===== config.mk =====
export PLATFORM = asap7
export DESIGN_NAME = tcd_sched
export DESIGN_NICKNAME = d
export VERILOG_FILES = /design/src/rtl/tcd_pkg.sv /design/src/rtl/tcd_rr_arbiter.sv /design/src/rtl/tcd_sched.sv
export SDC_FILE = /design/constraint.sdc
export NUM_CORES = 1
export LEC_CHECK = 0
export ABC_AREA = 1
export BUFFER_PORTS_ARGS = -buffer_cell BUFx4_ASAP7_75t_R
export CORE_MARGIN = 1
export CORE_UTILIZATION = 55
export CORNER = TC
export DETAILED_ROUTE_END_ITERATION = 10
export PLACE_DENSITY = 0.88
export SYNTH_ARGS = -nofsm -noshare
export SYNTH_HDL_FRONTEND = slang
export SYNTH_SLANG_ARGS = --single-unit

===== constraint.sdc =====
# times in ps, capacitances in fF
create_clock -name clock -period 800 [get_ports clock]
set_input_delay 80 -clock clock [delete_from_list [all_inputs] [get_ports clock]]
set_output_delay 80 -clock clock [all_outputs]
set_load 1 [all_outputs]

===== src/rtl/tcd_pkg.sv =====
`default_nettype none
// +--------------------------------------------------------------------+
// | tcd_pkg : shared types and constants for the TCD command scheduler |
// | Rev 1.0                                                            |
// +--------------------------------------------------------------------+
package tcd_pkg;

    typedef enum logic [2:0] {
        ST_IDLE  = 3'd0,
        ST_ISSUE = 3'd1,
        ST_WAIT  = 3'd2,
        ST_ACK   = 3'd3,
        ST_DRAIN = 3'd4
    } tcd_state_e;

    localparam logic [4:0] STAT_ZERO    = 5'h1E;
    localparam logic [4:0] STAT_TIMEOUT = 5'h1F;

    // Address/byte-count fields are word-granular: bus width minus the byte-lane bits.
    localparam int FIELD_W_DELTA = 2;

    function automatic logic [2:0] oh_to_idx(input logic [7:0] oh);
        logic [2:0] idx;
        idx = '0;
        for (int i = 0; i < 8; i++) begin
            if (oh[i]) idx = 3'(i);
        end
        return idx;
    endfunction

endpackage
`default_nettype wire


===== src/rtl/tcd_rr_arbiter.sv =====
`default_nettype none
// +--------------------------------------------------------------------+
// | tcd_rr_arbiter : one-hot round-robin grant starting at ptr         |
// | Rev 1.0                                                            |
// +--------------------------------------------------------------------+
module tcd_rr_arbiter #(
    parameter int NUM_REQ = 4,
    parameter int PTR_W   = $clog2(NUM_REQ)
) (
    input  logic [NUM_REQ-1:0] req,
    input  logic [PTR_W-1:0]   ptr,
    output logic [NUM_REQ-1:0] grant
);

    always_comb begin
        logic             w_found;
        logic [PTR_W-1:0] w_sel;
        grant   = '0;
        w_found = 1'b0;
        w_sel   = '0;
        for (int i = 0; i < NUM_REQ; i++) begin
            w_sel = PTR_W'((int'(ptr) + i) % NUM_REQ);
            if (!w_found && req[w_sel]) begin
                grant[w_sel] = 1'b1;
                w_found      = 1'b1;
            end
        end
    end

endmodule
`default_nettype wire


===== src/rtl/tcd_sched.sv =====
`default_nettype none
// +--------------------------------------------------------------------+
// | tcd_sched : shares one TCD command port among NUM_REQ requesters   |
// | Rev 1.0                                                            |
// +--------------------------------------------------------------------+
module tcd_sched
    import tcd_pkg::*;
#(
    parameter int  MEMORY_BUS_WIDTH = 32,
    parameter int  NUM_REQ          = 4,
    parameter int  TIMEOUT_CYCLES   = 1024,
    localparam int FIELD_W          = MEMORY_BUS_WIDTH - FIELD_W_DELTA,
    localparam int PTR_W            = $clog2(NUM_REQ)
) (
    input  logic                            clock,
    input  logic                            reset,
    input  logic [NUM_REQ-1:0]              rq_valid,
    input  logic [NUM_REQ-1:0][FIELD_W-1:0] rq_addr,
    input  logic [NUM_REQ-1:0][FIELD_W-1:0] rq_nbytes,
    output logic [NUM_REQ-1:0]              rq_ready,
    output logic [NUM_REQ-1:0]              rq_done,
    output logic [4:0]                      rq_status,
    output logic [FIELD_W-1:0]              addr_in,
    output logic [FIELD_W-1:0]              nbytes_in,
    output logic                            req_in,
    output logic                            ack_in,
    input  logic [4:0]                      irq_out
);

    localparam logic [15:0]      c_cnt_last = 16'(TIMEOUT_CYCLES - 1);
    localparam logic [PTR_W-1:0] c_ptr_last = PTR_W'(NUM_REQ - 1);

    tcd_state_e         r_state, w_state;
    logic [PTR_W-1:0]   r_rr_ptr, w_rr_ptr, w_gnt_idx;
    logic [15:0]        r_cnt, w_cnt;
    logic               r_req_in, w_req_in, r_ack_in, w_ack_in;
    logic               r_zero_pend, w_zero_pend;
    logic [FIELD_W-1:0] r_addr, w_addr, r_nbytes, w_nbytes;
    logic [NUM_REQ-1:0] r_rq_ready, w_rq_ready, r_rq_done, w_rq_done;
    logic [NUM_REQ-1:0] r_grant_oh, w_grant_oh, w_gnt;
    logic [4:0]         r_status, w_status;

    tcd_rr_arbiter #(
        .NUM_REQ (NUM_REQ),
        .PTR_W   (PTR_W)
    ) u_arb (
        .req   (rq_valid),
        .ptr   (r_rr_ptr),
        .grant (w_gnt)
    );

    assign w_gnt_idx = PTR_W'(oh_to_idx(8'(w_gnt)));

    always_ff @(posedge clock) begin
        if (reset) begin
            r_state     <= ST_IDLE;
            r_rr_ptr    <= '0;
            r_cnt       <= '0;
            r_req_in    <= 1'b0;
            r_ack_in    <= 1'b0;
            r_zero_pend <= 1'b0;
            r_addr      <= '0;
            r_nbytes    <= '0;
            r_rq_ready  <= '0;
            r_rq_done   <= '0;
            r_grant_oh  <= '0;
            r_status    <= '0;
        end else begin
            r_state     <= w_state;
            r_rr_ptr    <= w_rr_ptr;
            r_cnt       <= w_cnt;
            r_req_in    <= w_req_in;
            r_ack_in    <= w_ack_in;
            r_zero_pend <= w_zero_pend;
            r_addr      <= w_addr;
            r_nbytes    <= w_nbytes;
            r_rq_ready  <= w_rq_ready;
            r_rq_done   <= w_rq_done;
            r_grant_oh  <= w_grant_oh;
            r_status    <= w_status;
        end
    end

    always_comb begin
        w_state     = r_state;
        w_rr_ptr    = r_rr_ptr;
        w_cnt       = r_cnt;
        w_req_in    = r_req_in;
        w_ack_in    = 1'b0;
        w_zero_pend = 1'b0;
        w_addr      = r_addr;
        w_nbytes    = r_nbytes;
        w_rq_ready  = '0;
        w_rq_done   = '0;
        w_grant_oh  = r_grant_oh;
        w_status    = r_status;
        case (r_state)
            ST_IDLE: begin
                // A zero-length command finishes here; no grant in the same cycle as its done.
                if (r_zero_pend) begin
                    w_rq_done = r_grant_oh;
                    w_status  = STAT_ZERO;
                end else if ((|w_gnt) && (irq_out == 5'd0)) begin
                    w_rq_ready = w_gnt;
                    w_grant_oh = w_gnt;
                    w_rr_ptr   = (w_gnt_idx == c_ptr_last) ? '0 : w_gnt_idx + PTR_W'(1);
                    if (rq_nbytes[w_gnt_idx] == '0) begin
                        w_zero_pend = 1'b1;
                    end else begin
                        w_addr   = rq_addr[w_gnt_idx];
                        w_nbytes = rq_nbytes[w_gnt_idx];
                        w_req_in = 1'b1;
                        w_state  = ST_ISSUE;
                    end
                end
            end
            ST_ISSUE: begin
                w_cnt   = '0;
                w_state = ST_WAIT;
            end
            ST_WAIT: begin
                if ((irq_out != 5'd0) || (r_cnt == c_cnt_last)) begin
                    w_status  = (irq_out != 5'd0) ? irq_out : STAT_TIMEOUT;
                    w_req_in  = 1'b0;
                    w_ack_in  = 1'b1;
                    w_rq_done = r_grant_oh;
                    w_state   = ST_ACK;
                end else begin
                    w_cnt = r_cnt + 16'd1;
                end
            end
            ST_ACK: begin
                w_state = ST_DRAIN;
            end
            ST_DRAIN: begin
                if (irq_out == 5'd0) w_state = ST_IDLE;
            end
            default: begin
                w_state = ST_IDLE;
            end
        endcase
    end

    assign rq_ready  = r_rq_ready;
    assign rq_done   = r_rq_done;
    assign rq_status = r_status;
    assign addr_in   = r_addr;
    assign nbytes_in = r_nbytes;
    assign req_in    = r_req_in;
    assign ack_in    = r_ack_in;

endmodule
`default_nettype wire


==> results of run 1 <==
## area by class of cell
class	count	area share
repair buffers	335	0.226
flip-flops and latches	101	0.192
inverters	142	0.0414
clock inverters	5	0.00677
clock buffers	11	0.0102
well taps	108	0.0206
multi-input cells	744	0.502
## registers in the layout, summed over array words and instances (netlist names)
name / cells
r_rr_ptr: 2
rq_done: 4
r_cnt: 16
r_zero_pend: 1
r_state: 3
rq_ready: 4
rq_status: 5
ack_in: 1
nbytes_in: 30
r_grant_oh: 4
addr_in: 30
req_in: 1
## worst max-delay path: cells and delay by family, from the launching register on
kind / cells / cell delay (ps)
buffers and inverters: 3 / 145
AND/OR/NAND/NOR: 14 / 332
flip-flops: 1 / 113
AO/OA/AOI/OAI: 3 / 64
## per-stage QoR
stage / instances / worst slack, ps / cell area (um^2)
2_1_floorplan: 1067 / 240 / 119
5_1_grt: 1446 / 46.7 / 153
3_5_place_dp: 1430 / 97.7 / 150
6_report: 1446 / 44.8 / 153
4_1_cts: 1446 / 93.8 / 153
3_3_place_gp: 1430 / 114 / 150
## cells in the mapped netlist (all sizes together)
cell type | instances | share of area
INV | 142 | 0.053
NAND2 | 122 | 0.090
NOR2 | 107 | 0.079
DFFHQN | 101 | 0.25
AOI21 | 98 | 0.096
OAI21 | 92 | 0.090
BUF | 80 | 0.053
OR3 | 74 | 0.054
AO21 | 46 | 0.034
NAND3 | 43 | 0.058
OA21 | 37 | 0.032
AND2 | 35 | 0.026
AO32 | 31 | 0.030
AND3 | 28 | 0.021
OA211 | 9 | 0.0088
NOR3 | 6 | 0.0081
AO22 | 4 | 0.0044
AND4 | 2 | 0.0017
AO221 | 1 | 0.0012
AOI211 | 1 | 0.0015
AOI221 | 1 | 0.0017
OA221 | 1 | 0.0020
OA22 | 1 | 0.0012
OAI22 | 1 | 0.0012
OR2 | 1 | 0.00074
OR5 | 1 | 0.00098
XNOR2 | 1 | 0.0013
XOR2 | 1 | 0.0013
## layer usage
layer  vias up  GRT usage  wire, um
M1        4079          -         -
M6           0          0         0
M7           -          0         0
M4         296     0.0533       357
M5           0     0.0790       320
M2        5264      0.283      1050
M3         749      0.250      1440
## logic make-up after synthesis
kind of cell,share of synthesized area
simple gates,0.339
compound gates,0.304
buf+inv,0.106
flops,0.248
xor+xnor,0.00270
## final timing paths
check	startpoint	end	slack, ps	depth (start not counted)
worst max-delay path	r_rr_ptr[0]$_SDFFE_PP0P_	nbytes_in[12]$_SDFFE_PP0P_	45	20
worst min-delay path	req_in$_SDFFE_PP0P_	req_in$_SDFFE_PP0P_	53	1
worst max register to register	r_rr_ptr[0]$_SDFFE_PP0P_	nbytes_in[12]$_SDFFE_PP0P_	45	20
worst min register to register	req_in$_SDFFE_PP0P_	req_in$_SDFFE_PP0P_	53	1
## power by group
| group | internal [mW] | total (mW) | switching (mW) |
|---|---|---|---|
| combinational | 0.0843 | 0.175 | 0.0904 |
| clock | 0.0435 | 0.102 | 0.0588 |
| sequential | 0.156 | 0.158 | 0.00235 |
| total | 0.283 | 0.435 | 0.152 |
==> flow_summary.toml, run 1 <==
[status]
outcome = "complete, but fails checks"
violations = "max-slew violations"

[route]
antenna_left = 0
routed_wirelength_um = 3170
via_per_inst = 7.18
drt_pre_antenna_iters = 4
drt_first_iter_violations = 151
drc = 0
vias = 10400
wire_per_inst_um = 2.19

[synth]
yosysSeqAreaShare = 0.248
ys_types = 34
ys_ff_latch = 101
syn_area_um2 = 119
yosysWarnings = 1
syn_inst = 1067
syn_nets = 1318
synth_area_per_cell_um2 = 0.111

[critical_path]
worst_setup_path_end_kind = "flop"
cp-start-kind = "flop"
crit_top_cell = "NOR2x1"
worstPathArrival_ps = 810
worstSetupPathType = "reg -> reg"
cp_max_fo = 119
critical-path-max-stage-delay_ps = 113
crit_chain = "INVx4, NOR2x1, NOR2x1, NAND2x1, NAND2x1, NAND2x1, AOI21x1, NOR3x1, BUFx10, NAND3x1, AOI21x1, NOR2x1, NAND2x1, NOR2x1, NAND2x1, NOR2x1, AOI21x1, BUFx6f, AND2x2, NOR2x1"
required_ps = 855
crit_slowest_cell = "DFFHQNx1"

[finish]
final_util = 0.717
final_common_cell = "BUFx4"
multi_input_area_um2 = 76.9
diodes = 0
seqCellArea_um2 = 29.5
drive_gt1_frac = 0.330
fin_nets = 1584
syn_to_final_growth_pct = 28.6
final_cell_mix = "BUFx4, INVx1, NAND2x1, NOR2x1, DFFHQNx1"
n_fill_cell = 1150

[timing]
slew_violations = 31
timing.hold.ws_ps = 53.1
fin_crit_ps = 755
grt_setup_unrepaired = "false"
clock_skew_ps = 5.45
setup-violations-final = 0
max_freq_mhz = 1320
slew_headroom = -0.0589
tns_ps = 0
tightest_slew_ps = 339
min_period_over_period = 0.944
final_hold_viol_count = 0

[floorplan]
initial_core_util = 0.557
io_pins = 326
core_area_um2 = 213
die_area_um2 = 279
num_rows = 54
die_w_um = 16.7
fp.dieH_um = 16.7

[hold_path]
min_path_type = "reg -> reg"

[clock_tree]
path_clk_slew_ps = 33
clock_sinks = 101
cts_buffer_depth = 2
clk_latency_ps = 70
cts_tree = "built"
htreeDepth = 3
post_cts_resized = 0
cts-root-buf = "BUFx4"
holdBufCountCts = 0
cts_buffers = 9
cts_setup_buffers = 0

[global_routing]
grt_max_degree = 120
globalRouteOverflowTotal = 0
track_usage = 0.135
grt_pass1_vias = 10000
grt_pass1_wl_um = 4880

[pwr]
irDropWorstVdd_uv = 1540
power_mw = 0.435
p_per_area_mw_per_mm2 = 2840
p_leak_nw = 146

[placed_design]
hpwl_um = 2470
routabilityCongestion = 0.602
port_buffers = 325

[flow_run]
maxCapViolCount = 0
No activity file was read; power rests on OpenSTA's default activity.
==> run 2: changes to the inputs <==
--- a/config.mk
+++ b/config.mk
@@ -8,10 +8,10 @@
 export ABC_AREA = 1
 export BUFFER_PORTS_ARGS = -buffer_cell BUFx4_ASAP7_75t_R
 export CORE_MARGIN = 1
-export CORE_UTILIZATION = 55
+export CORE_UTILIZATION = 53
 export CORNER = TC
 export DETAILED_ROUTE_END_ITERATION = 10
-export PLACE_DENSITY = 0.88
+export PLACE_DENSITY = 0.85
 export SYNTH_ARGS = -nofsm -noshare
 export SYNTH_HDL_FRONTEND = slang
 export SYNTH_SLANG_ARGS = --single-unit
==> constraint.sdc (replaced) <==
# times in ps, capacitances in fF
create_clock -name clock -period 730 [get_ports clock]
set_input_delay 73 -clock clock [delete_from_list [all_inputs] [get_ports clock]]
set_output_delay 73 -clock clock [all_outputs]
set_load 1 [all_outputs]
==> flow_summary.toml, run 2 (synthesis results as in run 1) <==
[floorplan]
io_pins = 326
core_area_um2 = 221
num_rows = 55
die_w_um = 17.0
initial_core_util = 0.537
fp.dieH_um = 17.0
die_area_um2 = 288

[global_routing]
track_usage = 0.128
grt_pass1_wl_um = 4740
grt_max_degree = 85
grt_pass1_vias = 9962
globalRouteOverflowTotal = 0

[clock_tree]
post_cts_resized = 0
clock_sinks = 101
htreeDepth = 3
path_clk_slew_ps = 33
holdBufCountCts = 0
cts_tree = "built"
cts-root-buf = "BUFx4"
cts_buffers = 9
clk_latency_ps = 68
cts_buffer_depth = 2
cts_setup_buffers = 0

[critical_path]
worstPathArrival_ps = 730
cp-start-kind = "flop"
worst_setup_path_end_kind = "flop"
required_ps = 782
worstSetupPathType = "reg -> reg"
cp_max_fo = 84

[finish]
multi_input_area_um2 = 76.9
syn_to_final_growth_pct = 28.5
fin_nets = 1590
drive_gt1_frac = 0.333
final_common_cell = "BUFx4"
seqCellArea_um2 = 29.5
final_cell_mix = "BUFx4, INVx1, NAND2x1, NOR2x1, DFFHQNx1"
n_fill_cell = 1238
diodes = 0
fin_area_um2 = 153

[timing]
max_freq_mhz = 1470
fin_crit_ps = 678
final_hold_viol_count = 0
slew_violations = 0
tns_ps = 0
tightest_slew_ps = 182
setup-violations-final = 0
timing.hold.ws_ps = 53.9
clock_skew_ps = 5.91
slew_headroom = 0.431
grt_setup_unrepaired = "false"
min_period_over_period = 0.929

[route]
drt_pre_antenna_iters = 4
routed_wirelength_um = 3090
vias = 10300
drt_first_iter_violations = 316
via_per_inst = 7.09
drc = 0
wire_per_inst_um = 2.13
antenna_left = 0

[pwr]
switching_share = 0.347
irDropWorstVdd_uv = 1360
p_switching_mw = 0.162
pwr-share-comb = 0.405
seqPwrFrac = 0.371
power_mw = 0.467
p_per_area_mw_per_mm2 = 3060
p_clk_frac = 0.225
p_leak_nw = 146
p_int_mw = 0.305

[hold_path]
min_path_type = "in -> reg"

[placed_design]
placed_area_um2 = 151
port_buffers = 325
routabilityCongestion = 0.577
hpwl_um = 2460

[flow_run]
maxCapViolCount = 0

[status]
outcome = "finished clean"
==> run 2: worst paths after layout <==
path                               to  slack, ps  cells past startpoint                     start
min            r_cnt[11]$_SDFFE_PP0P_         54                      2                     reset
min reg2reg       req_in$_SDFFE_PP0P_         55                      1       req_in$_SDFFE_PP0P_
max          addr_in[29]$_SDFFE_PP0P_         52                     19  r_rr_ptr[0]$_SDFFE_PP0P_
max reg2reg  addr_in[29]$_SDFFE_PP0P_         52                     19  r_rr_ptr[0]$_SDFFE_PP0P_
==> run 2: layout make-up <==
class | count | area share
clock buffer | 11 | 0.00963
clock inverter | 5 | 0.00372
inverter | 142 | 0.0414
multi-input combinational | 744 | 0.503
sequential | 101 | 0.193
tap | 110 | 0.0210
timing repair buffer | 341 | 0.229
==> run 2: critical path, stage by stage, from the launching register on <==
cell	delay, ps
DFFHQNx1	89
BUFx3	44
NAND2x1	20
AOI21x1	14
NOR2x1	25
NAND2x1	26
OAI21x1	24
NOR3x1	35
BUFx6f	55
AO21x1	47
AOI21x1	14
NOR2x1	22
NAND2x1	16
NOR2x1	15
NAND2x1	15
NOR2x1	20
AOI21x1	23
BUFx6f	68
NAND2x1	24
AOI21x1	15
==> run 2: power by group through the flow <==
stage          combinational, mW  clock, mW  sequential, mW
2_1_floorplan              0.133          0           0.180
3_3_place_gp               0.187          0           0.181
3_5_place_dp               0.188          0           0.181
4_1_cts                    0.189      0.106           0.173
5_1_grt                    0.197      0.110           0.173
6_report                   0.189      0.105           0.173
==> run 2: per-layer routing <==
metal | track usage | routed length [um] | up-vias
M1 | - | - | 4091
M7 | 0 | 0 | -
M3 | 0.239 | 1390 | 733
M4 | 0.0554 | 378 | 271
M5 | 0.0712 | 302 | 2
M6 | 0 | 0 | 0
M2 | 0.269 | 1030 | 5217
==> run 2: stage by stage <==
stage / util / setup slack [ps] / cells
2_1_floorplan: - / 170 / 1067
3_3_place_gp: 0.681 / 80.0 / 1438
3_5_place_dp: 0.681 / 74.7 / 1438
4_1_cts: 0.691 / 67.1 / 1454
5_1_grt: 0.691 / 24.9 / 1454
6_report: 0.691 / 51.7 / 1454
==> run 3: changes to the inputs <==
--- a/config.mk
+++ b/config.mk
@@ -5,13 +5,12 @@
 export SDC_FILE = /design/constraint.sdc
 export NUM_CORES = 1
 export LEC_CHECK = 0
-export ABC_AREA = 1
 export BUFFER_PORTS_ARGS = -buffer_cell BUFx4_ASAP7_75t_R
 export CORE_MARGIN = 1
-export CORE_UTILIZATION = 53
+export CORE_UTILIZATION = 50
 export CORNER = TC
 export DETAILED_ROUTE_END_ITERATION = 10
-export PLACE_DENSITY = 0.85
+export PLACE_DENSITY = 0.84
 export SYNTH_ARGS = -nofsm -noshare
 export SYNTH_HDL_FRONTEND = slang
 export SYNTH_SLANG_ARGS = --single-unit
==> flow_summary.toml, run 3 <==
[status]
outcome = "finished clean"

[critical_path]
ff2ff_path_depth = 11
critPathLaunch = "r_rr_ptr[1]$_SDFFE_PP0P_"
required_ps = 795
timing.critical_path.to = "addr_in[23]$_SDFFE_PP0P_"
worstSetupPathType = "reg -> reg"
rr_endpoint = "addr_in[23]$_SDFFE_PP0P_"
worst_setup_path_end_kind = "flop"
cp-start-kind = "flop"
rrSetupSlack_ps = 86
reg2reg_from = "r_rr_ptr[1]$_SDFFE_PP0P_"
cp_max_fo = 57
worstPathArrival_ps = 709

[synth]
syn_inst = 809
synth_common_cells = "INVx1, AND2x2, DFFHQNx1, NOR2x1, OA21x2"
synth_top_area_frac = 0.305
synth_top_cell_by_area = "DFFHQNx1"
synthTopCellsByArea = "DFFHQNx1, AND2x2, OA222x2"
syn_nets = 1060
ys_ff_latch = 101
ys_types = 34
yosysSeqAreaShare = 0.305
synth_most_common_cell = "INVx1"
ys_async_sr_fraction = 0
synth_area_per_cell_um2 = 0.119
synthFlopType = "DFFHQNx1"
syn_area_um2 = 96.5
yosysWarnings = 1

[pwr]
p_per_area_mw_per_mm2 = 2870
irDropWorstVdd_uv = 1000
power_mw = 0.374
p_leak_nw = 137

[timing]
max_freq_mhz = 1550
slew_violations = 0
min_period_over_period = 0.882
tightest_slew_ps = 268
fin_crit_ps = 644
clock_skew_ps = 5.97
grt_setup_unrepaired = "false"
slew_headroom = 0.162
final_hold_viol_count = 0
setup-violations-final = 0
tns_ps = 0

[route]
via_per_inst = 7.02
routed_wirelength_um = 2580
drt_pre_antenna_iters = 4
vias = 8380
antenna_left = 0
wire_per_inst_um = 2.16
drc = 0
drt_first_iter_violations = 244

[clock_tree]
cts_buffers = 9
cts_tree = "built"
holdBufCountCts = 0
cts-root-buf = "BUFx4"
post_cts_resized = 0
path_clk_slew_ps = 32
htreeDepth = 3
cts_setup_buffers = 0
clk_latency_ps = 69
cts_buffer_depth = 2
clock_sinks = 101

[flow_run]
maxCapViolCount = 0

[hold_path]
min_path_type = "in -> reg"

[placed_design]
port_buffers = 325
hpwl_um = 2090
routabilityCongestion = 0.612

[floorplan]
initial_core_util = 0.507
fp.dieH_um = 15.9
die_w_um = 15.9
core_area_um2 = 190
io_pins = 326
num_rows = 51
die_area_um2 = 252

[finish]
n_fill_cell = 981
fin_nets = 1337
syn_to_final_growth_pct = 34.8
drive_gt1_frac = 0.569
final_common_cell = "BUFx4"
final_cell_mix = "BUFx4, INVx1, AND2x2, DFFHQNx1, NOR2x1"
diodes = 0
final_util = 0.683

[global_routing]
globalRouteOverflowTotal = 0
grt_pass1_vias = 8008
grt_pass1_wl_um = 3940
track_usage = 0.123
grt_max_degree = 78
[run 3: cell type report]
cell class	count	area, um^2	share of cell area
Clock buffer	10	1.36	0.0104
Clock inverter	6	0.919	0.00706
Inverter	107	4.71	0.0362
Multi-Input combinational cell	534	56.5	0.435
Sequential cell	101	29.5	0.226
Tap cell	102	2.97	0.0229
Timing Repair Buffer	333	34.1	0.262
[run 3: per-stage QoR]
stage,setup slack [ps],hold WS [ps],cell area [um^2],cells
floorplan,216,55.2,96.5,809
global placement,107,56.0,128,1177
detailed placement,97.5,56.1,128,1177
CTS,109,30.1,130,1193
global route,62.4,27.6,130,1193
finish,86.0,31.2,130,1193
[run 3: report_power, final]
part	internal (mW)	switching, mW	total (mW)
logic	0.0639	0.0372	0.101
registers	0.165	0.00137	0.166
clock network	0.0423	0.0638	0.106
[run 3: how the worst min path moves through the flow]
stage                               startpoint                     end  slack, ps  depth (start not counted)
floorplan           r_grant_oh[0]$_SDFFE_PP0P_   rq_done[0]$_SDFF_PP0_         55                          1
global placement    r_grant_oh[3]$_SDFFE_PP0P_   rq_done[3]$_SDFF_PP0_         56                          1
detailed placement  r_grant_oh[3]$_SDFFE_PP0P_   rq_done[3]$_SDFF_PP0_         56                          1
CTS                                      reset  r_cnt[12]$_SDFFE_PP0P_         30                          2
global route                             reset  r_cnt[12]$_SDFFE_PP0P_         28                          2
finish                                   reset  r_cnt[12]$_SDFFE_PP0P_         31                          2
[run 3: critical path, stage by stage (launching register included)]
cell	delay, ps
DFFHQNx1	93
INVx2	25
AO21x1	28
AO21x2	63
OA221x2	67
OR3x1	31
OR5x1	42
OR5x1	57
OA21x2	69
BUFx10	60
AND2x2	40
OA21x2	23
[run 3: cells by family after synthesis]
group	share of synthesized area
flops	0.305
buf+inv	0.109
compound gates	0.321
simple gates	0.260
xor+xnor	0.00499
[run 3: per-layer routing]
metal	routed length, um	vias to the layer above	global-route usage
M7	0	-	0
M6	0	0	0
M5	216	0	0.0536
M4	368	223	0.0589
M3	1100	639	0.223
M2	888	4145	0.269
M1	-	3373	-
